--- src/rtl/multi_clock_divider.sv ---
// Multi-channel clock-enable generator: per-channel programmable tick/square-wave
// dividers with shadowed divisors, plus a fixed divide-by-four pixel enable.
module multi_clock_divider #(
  parameter int unsigned NUM_CH   = 4,
  parameter int unsigned CNT_W    = 24,
  parameter int unsigned DIV_INIT = 50000
) (
  input  logic              clk,
  input  logic              rst_n,
  input  logic              cfg_we,
  input  logic [3:0]        cfg_ch,
  input  logic [CNT_W-1:0]  cfg_div,
  input  logic [NUM_CH-1:0] ch_en,
  input  logic              sync,
  output logic [NUM_CH-1:0] tick,
  output logic [NUM_CH-1:0] clk_out,
  output logic [NUM_CH-1:0] cfg_pending,
  output logic              pix_en
);

  localparam logic [CNT_W-1:0] DivInit = CNT_W'(DIV_INIT);

  for (genvar i = 0; i < NUM_CH; i++) begin : g_ch
    logic [CNT_W-1:0] cnt_q, cnt_d;
    logic [CNT_W-1:0] act_q, act_d;
    logic [CNT_W-1:0] shd_q, shd_d;
    logic [CNT_W-1:0] deff;
    logic             clk_q, clk_d;
    logic             tick_q, tick_d;
    logic             pend_q, pend_d;
    logic             wr, term, restart;

    assign wr = cfg_we && (cfg_ch == 4'(i));

    always_comb begin
      deff    = (act_q == '0) ? CNT_W'(1) : act_q;
      term    = (cnt_q == deff - CNT_W'(1));
      restart = sync || !ch_en[i];
      cnt_d   = cnt_q;
      act_d   = act_q;
      shd_d   = shd_q;
      clk_d   = clk_q;
      tick_d  = 1'b0;
      pend_d  = pend_q;
      if (restart || term) begin
        // Period boundary: the only point where a new divisor may take effect.
        cnt_d  = '0;
        clk_d  = restart ? 1'b0 : ~clk_q;
        tick_d = !restart;
        act_d  = wr ? cfg_div : (pend_q ? shd_q : act_q);
        pend_d = 1'b0;
      end else begin
        cnt_d = cnt_q + CNT_W'(1);
        if (wr) begin
          pend_d = 1'b1;
        end
      end
      if (wr) begin
        shd_d = cfg_div;
      end
    end

    always_ff @(posedge clk) begin
      if (!rst_n) begin
        cnt_q  <= '0;
        act_q  <= DivInit;
        shd_q  <= DivInit;
        clk_q  <= 1'b0;
        tick_q <= 1'b0;
        pend_q <= 1'b0;
      end else begin
        cnt_q  <= cnt_d;
        act_q  <= act_d;
        shd_q  <= shd_d;
        clk_q  <= clk_d;
        tick_q <= tick_d;
        pend_q <= pend_d;
      end
    end

    assign tick[i]        = tick_q;
    assign clk_out[i]     = clk_q;
    assign cfg_pending[i] = pend_q;
  end

  logic [1:0] pix_q;
  logic       pix_en_q;

  always_ff @(posedge clk) begin
    if (!rst_n) begin
      pix_q    <= 2'b00;
      pix_en_q <= 1'b0;
    end else begin
      pix_q    <= pix_q + 2'b01;
      pix_en_q <= (pix_q == 2'b11);
    end
  end

  assign pix_en = pix_en_q;

endmodule

--- config.mk ---
export PLATFORM = asap7
export DESIGN_NAME = multi_clock_divider
export DESIGN_NICKNAME = d
export VERILOG_FILES = /design/src/rtl/multi_clock_divider.sv
export SDC_FILE = /design/constraint.sdc
export NUM_CORES = 1
export LEC_CHECK = 0
export BUFFER_PORTS_ARGS = -buffer_cell BUFx2_ASAP7_75t_R
export CORE_MARGIN = 0.5
export CORE_UTILIZATION = 40
export CORNER = WC
export DETAILED_ROUTE_END_ITERATION = 7
export PLACE_DENSITY_LB_ADDON = 0.3
export SKIP_LAST_GASP = 1
export SYNTH_ARGS = -nofsm -noshare
export SYNTH_HDL_FRONTEND = slang
export SYNTH_SLANG_ARGS = --single-unit
--- constraint.sdc ---
# times in ps, capacitances in fF
create_clock -name clk -period 927 [get_ports clk]
set_input_delay 92.7 -clock clk [delete_from_list [all_inputs] [get_ports clk]]
set_output_delay 92.7 -clock clk [all_outputs]
set_load 1 [all_outputs]
==> run_results.csv, run 1 <==
group,metric,value,unit
status,status,"finished clean",
yosys,synthArstFlopShare,0,%
yosys,netlist_top_cells_area,"DFFHQNx1 36%, NAND2x1 7.2%, XNOR2x2 6.5%",
setup_path,slowest_stage,"AND4x1",
min_path,hp-class,"primary input to flop",
timing,post-route-period-util,88.8,%
yosys,syn_nets,1954,
layout,drive_gt1_share,31.0,%
timing,worst_slack,103,ps
yosys,synth_cell_types,35,
power,irDropWorstVdd,0.00101,V
clock_tree,cts_resized,0,
clock_tree,h-tree-depth,1,
routing,drt-total-wl,4860,um
place,preCtsSetupSlack,118,ps
clock_tree,path_clk_slew,23,ps
layout,multi_input_area,141,um^2
floorplan,die_y,25.9,um
routing,drtPass1Iterations,4,
grt,grt_first_pass_wirelength,7570,um
floorplan,row_count,92,
floorplan,initial_core_util,40.3,%
yosys,syn_inst,1918,
timing,fin_skew,12.2,ps
setup_path,crit_path_start_kind,"flop",
timing,finalMaxSlewViolations,0,
floorplan,coreArea,617,um^2
clock_tree,clk_latency,126,ps
setup_path,cpPeakStageDelay,119,ps
yosys,synth_top_cell_area_share,35.5,%
routing,viasPerCell,7.98,
yosys,synth-seq-cells,303,
timing,finalSetupTns,0,ps
setup_path,crit_buf_inv,0,
clock_tree,cts_buffers,19,
routing,drtIter0Drc,355,
power,power_density,2250,nW/um^2
timing,slew_headroom,16.8,%
yosys,synth_common_cells,"303 x DFFHQNx1, 205 x NAND2x1, 191 x BUFx2",
yosys,synth.most_common_cell,"DFFHQNx1",
layout,fin_area,253,um^2
setup_path,cp.required,1044,ps
floorplan,dieWidth,25.9,um
routing,routedWlPerCell,2.41,um
yosys,synthFlopType,"DFFHQNx1",
floorplan,ios,49,
grt,grt_start_max_net_pins,62,
grt,overflow,0,
run,cap_violations,0,
place,place.port_buffers,48,
timing,tightestPinTransition,266,ps
timing,setup_violations,0,
layout,area_growth,1.77,%
layout,fin_util,41.0,%
place,dpl_cell_area,245,um^2
setup_path,reg2reg_slack,103,ps
timing,finalCriticalPeriod,824,ps
layout,regArea,88.4,um^2
setup_path,cpMostUsedCell,"AND4x1",
setup_path,worstPathMaxFanout,25,
setup_path,worstPathArrival,940,ps
layout,finalNonFillerCells,2013,
clock_tree,cts_max_path_buffers,3,
yosys,synth_area,249,um^2
power,p_leak,3530,nW
grt,grt_pass1_vias,14473,
yosys,yosysSeqAreaShare,35.5,%
timing,final_hold_viol_count,0,
place,place.gp.congestion,0.564,
setup_path,endpoint_kind,"flop",
timing,rsz0062_at_grt,"no",
yosys,synth_top_cell_by_area,"DFFHQNx1",
setup_path,worstSetupPathType,"flop to flop",
routing,antenna_left,0,
yosys,yosysWarningCount,1,
grt,track_usage,8.51,%
clock_tree,clock_sinks,303,
setup_path,crit_family,"simple AND/OR/NAND/NOR gates",
timing,max_clock_freq,1.21,GHz
floorplan,die-area,672,um^2
layout,fillCellCount,2867,
layout,nNetsFinal,1854,
routing,num_vias,16063,
routing,drc,0,
clock_tree,cts_tree,"built",
clock_tree,root_buffer,"BUFx8",
layout,antennaDiodeCount,0,
place,dp.cells,1977,
place,dp_hpwl,3550,um
yosys,syn_area_per_cell,0.130,um^2
setup_path,crit_chain,"AND4x1, AND4x1, AND5x1, XNOR2x2, AO21x1, OR4x1, OR5x1, AND3x1, AND2x2",
[kinds of logic after synthesis]
logic type / share of synthesized area (%)
flip-flops: 35.5
XOR/XNOR: 10.6
AND/OR/NAND/NOR: 30.9
buffers and inverters: 7.55
AO/OA/AOI/OAI: 15.4
[per-layer routing]
metal	wire, um	GRT usage [%]	vias up
M5	70	0.924	0
M3	2370	17.2	698
M2	2080	21.9	8917
M4	335	1.20	65
M1	-	-	6383
M6	0	0	0
M7	0	0	-
[cells in the final DEF (no fill, tap or decap), types with 4 or more instances in the layout]
cell	n
AO21x1	124
BUFx3	4
OR2x2	53
OR4x1	27
XNOR2x2	100
AND2x2	78
BUFx2	69
NAND2x1	205
OA21x2	46
DFFHQNx1	303
AOI211x1	7
NOR2x1	39
OA211x2	108
XOR2x2	65
AND5x1	29
AOI21x1	11
OAI21x1	30
NAND3x1	27
OR3x1	74
OR5x1	24
INVx1	106
AND3x1	155
BUFx16f	16
NOR3x1	25
AND4x1	65
OA31x2	5
[stage by stage]
stage | hold slack [ps] | power, mW
finish | 16.5 | 0.568
global route | 8.72 | 0.581
CTS | 11.3 | 0.571
detailed placement | 85.0 | 0.346
global placement | 82.3 | 0.346
floorplan | 80.4 | 0.342
[worst register-to-register path: stages, from the launching register on]
cell and delay, ps:
DFFHQNx1 103, AND4x1 119, AND4x1 92, AND5x1 70
XNOR2x2 57, AO21x1 37, OR4x1 58, OR5x1 88
AND3x1 113, AND2x2 79
[power breakdown]
| part | leakage (nW) | internal [mW] | total, mW | switching (mW) |
|---|---|---|---|---|
| clock | 155 | 0.124 | 0.232 | 0.108 |
| combinational | 2580 | 0.00786 | 0.0243 | 0.0139 |
| sequential | 803 | 0.309 | 0.311 | 0.00176 |
[area by class of cell]
cell class / count / area share [%]
timing repair buffer: 72 / 2.16
sequential: 303 / 34.9
inverter: 107 / 1.87
multi-input combinational: 1315 / 55.9
clock buffer: 28 / 2.74
clock inverter: 4 / 0.265
tap: 184 / 2.12
[registers in the layout, indices dropped and copies added (netlist names)]
name / count
pix_en: 1
g_ch.cnt_q: 96
g_ch.shd_q: 96
g_ch.act_q: 96
g_ch.clk_q: 4
g_ch.tick_q: 4
g_ch.pend_q: 4
pix_q: 2
[timing repair]
action | 4_1_cts | 5_1_grt
hold buffers | 4 | 0
endpoints found under the setup margin | 0 | 0
setup buffers | 0 | 0
endpoints found under the hold margin | 5 | 0
[final timing paths]
kind,startpoint,end,cells after the start
worst max-delay path,g_ch[0].act_q[4],g_ch[0].pend_q,9
worst min-delay path,sync,g_ch[1].clk_q,3
worst max register to register,g_ch[0].act_q[4],g_ch[0].pend_q,9
worst min register to register,pix_q[1],pix_en,1
(Power assumes the default switching activity.)
==> run 2: changes to the inputs <==
MAX_ROUTING_LAYER = M5   (was default)
==> run_results.csv, run 2 (synthesized netlist as in run 1, its figures left out) <==
group,metric,value,unit
timing,tightestPinTransition,273,ps
power,p_leak,3560,nW
power,irDropWorstVdd,0.00117,V
clock_tree,cts_resized,0,
clock_tree,cts_buffers,19,
timing,worst_slack,96.2,ps
place,dp_hpwl,3550,um
grt,track_usage,11.0,%
layout,fin_util,41.2,%
clock_tree,h-tree-depth,1,
floorplan,row_count,92,
run,cap_violations,0,
min_path,hp-class,"primary input to flop",
min_path,min_from,"sync",
layout,layout_commonest_cell,"DFFHQNx1",
layout,final_cell_mix,"303 x DFFHQNx1, 205 x NAND2x1, 155 x AND3x1, 124 x AO21x1, 108 x OA211x2",
grt,grt_first_pass_wirelength,7510,um
layout,largestRegisters,"g_ch.act_q x96, g_ch.cnt_q x96, g_ch.shd_q x96",
routing,drtPass1Iterations,4,
routing,m2Wirelength,2120,um
setup_path,reg2reg_slack,96,ps
layout,nNetsFinal,1854,
grt,overflow,0,
setup_path,crit_buf_inv,0,
routing,drtIter0Drc,444,
setup_path,crit_path_start_kind,"flop",
timing,final_hold_viol_count,0,
grt,grt_pass1_vias,14387,
clock_tree,root_buffer,"BUFx8",
place,preCtsSetupSlack,117,ps
timing,setup_violations,0,
floorplan,coreArea,617,um^2
clock_tree,cts_tree,"built",
timing,max_clock_freq,1.20,GHz
setup_path,cpMostUsedCell,"AND4x1",
routing,antenna_left,0,
clock_tree,cts_max_path_buffers,3,
setup_path,endpoint_kind,"flop",
layout,area_growth,2.27,%
setup_path,worstPathArrival,945,ps
routing,m3WireLength,2340,um
setup_path,crit_family,"simple AND/OR/NAND/NOR gates",
routing,route.m4.wl,286,um
timing,slew_headroom,14.5,%
routing,drt-total-wl,4840,um
status,status,"finished clean",
timing,finalSetupTns,0,ps
grt,grt_start_max_net_pins,62,
clock_tree,path_clk_slew,25,ps
setup_path,cpPeakStageDelay,117,ps
timing,post-route-period-util,89.6,%
layout,fin_area,254,um^2
setup_path,worstSetupPathType,"flop to flop",
routing,drc,0,
power,power_density,2320,nW/um^2
layout,antennaDiodeCount,0,
place,place.port_buffers,48,
timing,finalMaxSlewViolations,0,
setup_path,r2r_start,"g_ch[0].act_q[4]",
floorplan,initial_core_util,40.3,%
setup_path,startpoint,"g_ch[0].act_q[4]",
timing,rsz0062_at_grt,"no",
setup_path,worstPathMaxFanout,25,
floorplan,die-area,672,um^2
setup_path,slowest_stage,"AND4x1",
place,place.gp.congestion,0.643,
clock_tree,clk_latency,131,ps
layout,drive_gt1_share,31.1,%
routing,viasPerCell,7.93,
timing,finalCriticalPeriod,831,ps
layout,fillCellCount,2837,
place,dpl_cell_area,245,um^2
clock_tree,clock_sinks,303,
setup_path,crit_chain,"AND4x1, AND4x1, AND5x1, XNOR2x2, AO21x1, OR4x1, OR5x1, AND3x1, AND2x2",
routing,num_vias,15973,
floorplan,die_y,25.9,um
timing,fin_skew,14.6,ps
routing,routedWlPerCell,2.40,um
setup_path,cp.required,1041,ps
floorplan,dieWidth,25.9,um
floorplan,ios,49,
run 2: cell types whose count changed in the layout (fill, tap and decap cells not counted):
cell          change
CKINVDCx11        -1
BUFx4f            -3
INVx5             +1
BUFx2             -3
INVx8             +1
BUFx24            +1
BUFx10            +4
CKINVDCx6p67      +2
run 2: power breakdown:
| part | total (mW) | internal [mW] | switching (mW) | leakage (nW) |
|---|---|---|---|---|
| clock | 0.254 | 0.141 | 0.113 | 179 |
| sequential | 0.311 | 0.309 | 0.00176 | 803 |
| combinational | 0.0243 | 0.00786 | 0.0139 | 2580 |
| total | 0.590 | 0.458 | 0.128 | 3560 |
run 2: layout make-up:
class	count	area, um^2	share of cell area (%)
sequential	303	88.4	34.8
clock inverter	7	1.24	0.487
timing repair buffer	72	5.47	2.15
multi-input combinational	1315	141	55.6
inverter	107	4.72	1.86
clock buffer	27	7.63	3.00
tap	184	5.37	2.11
run 2: routing by layer:
| metal | up-vias | part of all wire (%) | GRT usage [%] |
|---|---|---|---|
| M1 | 6385 | - | - |
| M2 | 8855 | 44 | 21.9 |
| M3 | 683 | 48 | 16.9 |
| M4 | 50 | 5.9 | 1.00 |
| M5 | 0 | 1.9 | 1.14 |
| M6 | 0 | 0 | - |
| M7 | - | 0 | - |
run 2: stage by stage:
step,total power [mW],hold WS [ps],instances
2_1_floorplan,0.342,80.4,1918
3_3_place_gp,0.346,82.3,1977
3_5_place_dp,0.346,85.3,1977
4_1_cts,0.593,10.1,2015
5_1_grt,0.603,9.70,2015
6_report,0.590,14.3,2015
run 2: worst paths after layout:
check / endpoint / cells after the start
min reg2reg: pix_en / 1
min: g_ch[1].clk_q / 3
max reg2reg: g_ch[0].cnt_q[23] / 9
max: g_ch[0].cnt_q[23] / 9
run 2: what timing repair did:
action                                 in CTS  in global routing
endpoints found under the hold margin       5                  0
hold buffers                                4                  0
setup buffers                               0                  0
run 2: tightest hold or removal path, cell delays in order:
cell and delay (ps):
BUFx2 23, OR3x1 29, NOR2x1 18
==> run 3: changes to the inputs <==
PLACE_DENSITY = 0.68   (was default)
PLACE_DENSITY_LB_ADDON = default   (was 0.3)
==> run_results.csv, run 3 (synthesized netlist as in run 1, its figures left out) <==
group,metric,value,unit
timing,finalSetupTns,0,ps
setup_path,r2r_start,"g_ch[2].act_q[11]",
floorplan,dieWidth,25.9,um
min_path,hold_end,"g_ch[1].clk_q",
routing,antenna_left,0,
floorplan,die_y,25.9,um
routing,viasPerCell,8.04,
clock_tree,postCtsSetupBuffers,0,
clock_tree,cts_tree,"built",
layout,layout_commonest_cell,"DFFHQNx1",
layout,drive_gt1_share,30.9,%
place,place.port_buffers,48,
setup_path,cpMostUsedCell,"AND5x1",
setup_path,endpoint_kind,"flop",
timing,slew_headroom,17.8,%
setup_path,crit_buf_inv,1,
power,power_density,2310,nW/um^2
setup_path,crit_family,"simple AND/OR/NAND/NOR gates",
setup_path,r2r_cells,9,
setup_path,crit_chain,"AND5x1, NAND3x1, AND5x1, XNOR2x2, INVx1, AND5x1, AND5x1, NOR2x1, AND2x2",
layout,final_cell_mix,"303 x DFFHQNx1, 205 x NAND2x1, 155 x AND3x1, 124 x AO21x1, 108 x OA211x2",
power,irDropWorstVdd,0.00150,V
power,p_leak,3540,nW
floorplan,coreArea,617,um^2
setup_path,cp.required,1043,ps
layout,multi_input_area,141,um^2
place,dp_hpwl,3510,um
setup_path,r2r-end,"g_ch[2].pend_q",
grt,grt_first_pass_wirelength,7500,um
layout,regArea,88.4,um^2
setup_path,worstPathArrival,944,ps
min_path,hp-class,"primary input to flop",
min_path,min_from,"sync",
grt,track_usage,10.9,%
setup_path,reg2reg_slack,99,ps
clock_tree,cts_max_path_buffers,3,
clock_tree,cts_buffers,19,
layout,fin_area,253,um^2
min_path,hold_depth,3,
clock_tree,h-tree-depth,1,
layout,largestRegisters,"g_ch.act_q x96, g_ch.cnt_q x96, g_ch.shd_q x96",
setup_path,worstSetupPathType,"flop to flop",
timing,fin_skew,11.4,ps
timing,rsz0062_at_grt,"no",
setup_path,cpPeakStageDelay,131,ps
setup_path,startpoint,"g_ch[2].act_q[11]",
floorplan,die-area,672,um^2
power,total_power,0.584,mW
layout,nNetsFinal,1850,
timing,setup_violations,0,
grt,grt_pass1_vias,14464,
setup_path,worstPathMaxFanout,25,
layout,antennaDiodeCount,0,
routing,drtIter0Drc,378,
status,status,"finished clean",
clock_tree,clk_latency,127,ps
timing,post-route-period-util,89.3,%
floorplan,row_count,92,
layout,fillCellCount,2856,
timing,tightestPinTransition,263,ps
clock_tree,path_clk_slew,23,ps
setup_path,crit_path_start_kind,"flop",
run,cap_violations,0,
timing,finalMaxSlewViolations,0,
routing,drc,0,
timing,final_hold_viol_count,0,
grt,overflow,0,
layout,area_growth,1.93,%
setup_path,slowest_stage,"DFFHQNx1",
floorplan,initial_core_util,40.3,%
timing,max_clock_freq,1.21,GHz
clock_tree,root_buffer,"BUFx8",
clock_tree,clock_sinks,303,
place,place.gp.congestion,0.644,
routing,num_vias,16170,
routing,drt-total-wl,4800,um
place,dpl_cell_area,245,um^2
routing,drtPass1Iterations,4,
floorplan,ios,49,
grt,grt_start_max_net_pins,72,
timing,finalCriticalPeriod,828,ps
routing,routedWlPerCell,2.39,um
## run 3: cell types whose count changed in the layout (fill, tap and decap cells not counted)
cell,previous run,this run
BUFx4f,0,1
INVx5,2,0
INVx6,1,3
BUFx2,66,63
BUFx10,5,4
INVx8,1,0
CKINVDCx8,0,1
CKINVDCx6p67,2,0
INVx3,1,2
BUFx5,2,1
## run 3: final cells by class
cell class | count | area share [%]
sequential | 303 | 34.9
clock buffer | 27 | 2.97
timing repair buffer | 68 | 2.03
clock inverter | 6 | 0.322
multi-input combinational | 1315 | 55.8
tap | 184 | 2.12
inverter | 107 | 1.86
## run 3: worst reg2reg max path, stage by stage (launching register included)
cell and delay [ps]:
DFFHQNx1 131, AND5x1 71, NAND3x1 124, AND5x1 92, XNOR2x2 64, INVx1 16
AND5x1 60, AND5x1 79, NOR2x1 104, AND2x2 80
## run 3: report_power, final
group          switching (mW)  internal (mW)
Combinational          0.0139        0.00786
Sequential            0.00176          0.309
Clock                   0.111          0.138
Total                   0.126          0.455
## run 3: how the worst max path moves through the flow
stage	end	depth (start not counted)
after floorplan	g_ch[2].cnt_q[23]	10
after global placement	g_ch[2].cnt_q[23]	9
after detailed placement	g_ch[2].pend_q	9
after CTS	g_ch[2].pend_q	9
after global routing	g_ch[2].pend_q	9
final	g_ch[2].pend_q	9
## run 3: metrics by stage
| step | instances | util [%] | worst slack (ps) | hold WS (ps) |
|---|---|---|---|---|
| finish | 2010 | 41.1 | 98.9 | 16.6 |
| detailed placement | 1973 | 39.7 | 110 | 83.8 |
| CTS | 2010 | 41.1 | 102 | 12.6 |
| global route | 2010 | 41.1 | 67.8 | 14.0 |
| floorplan | 1918 | - | 159 | 80.4 |
| global placement | 1973 | 39.7 | 124 | 82.5 |
## run 3: repair_timing
item | in CTS | in global routing
endpoints found under the hold margin | 5 | 0
hold buffers | 4 | 0
gates resized for setup | 0 | 0
## run 3: layer usage
| metal | routed length [um] | global-route usage, % | vias up | part of all wire [%] |
|---|---|---|---|---|
| M5 | 76 | 1.01 | 0 | 1.6 |
| M7 | 0 | - | - | 0 |
| M3 | 2380 | 17.3 | 708 | 50 |
| M2 | 2020 | 21.3 | 9030 | 42 |
| M4 | 322 | 1.13 | 56 | 6.7 |
| M1 | - | - | 6376 | - |
| M6 | 0 | - | 0 | 0 |
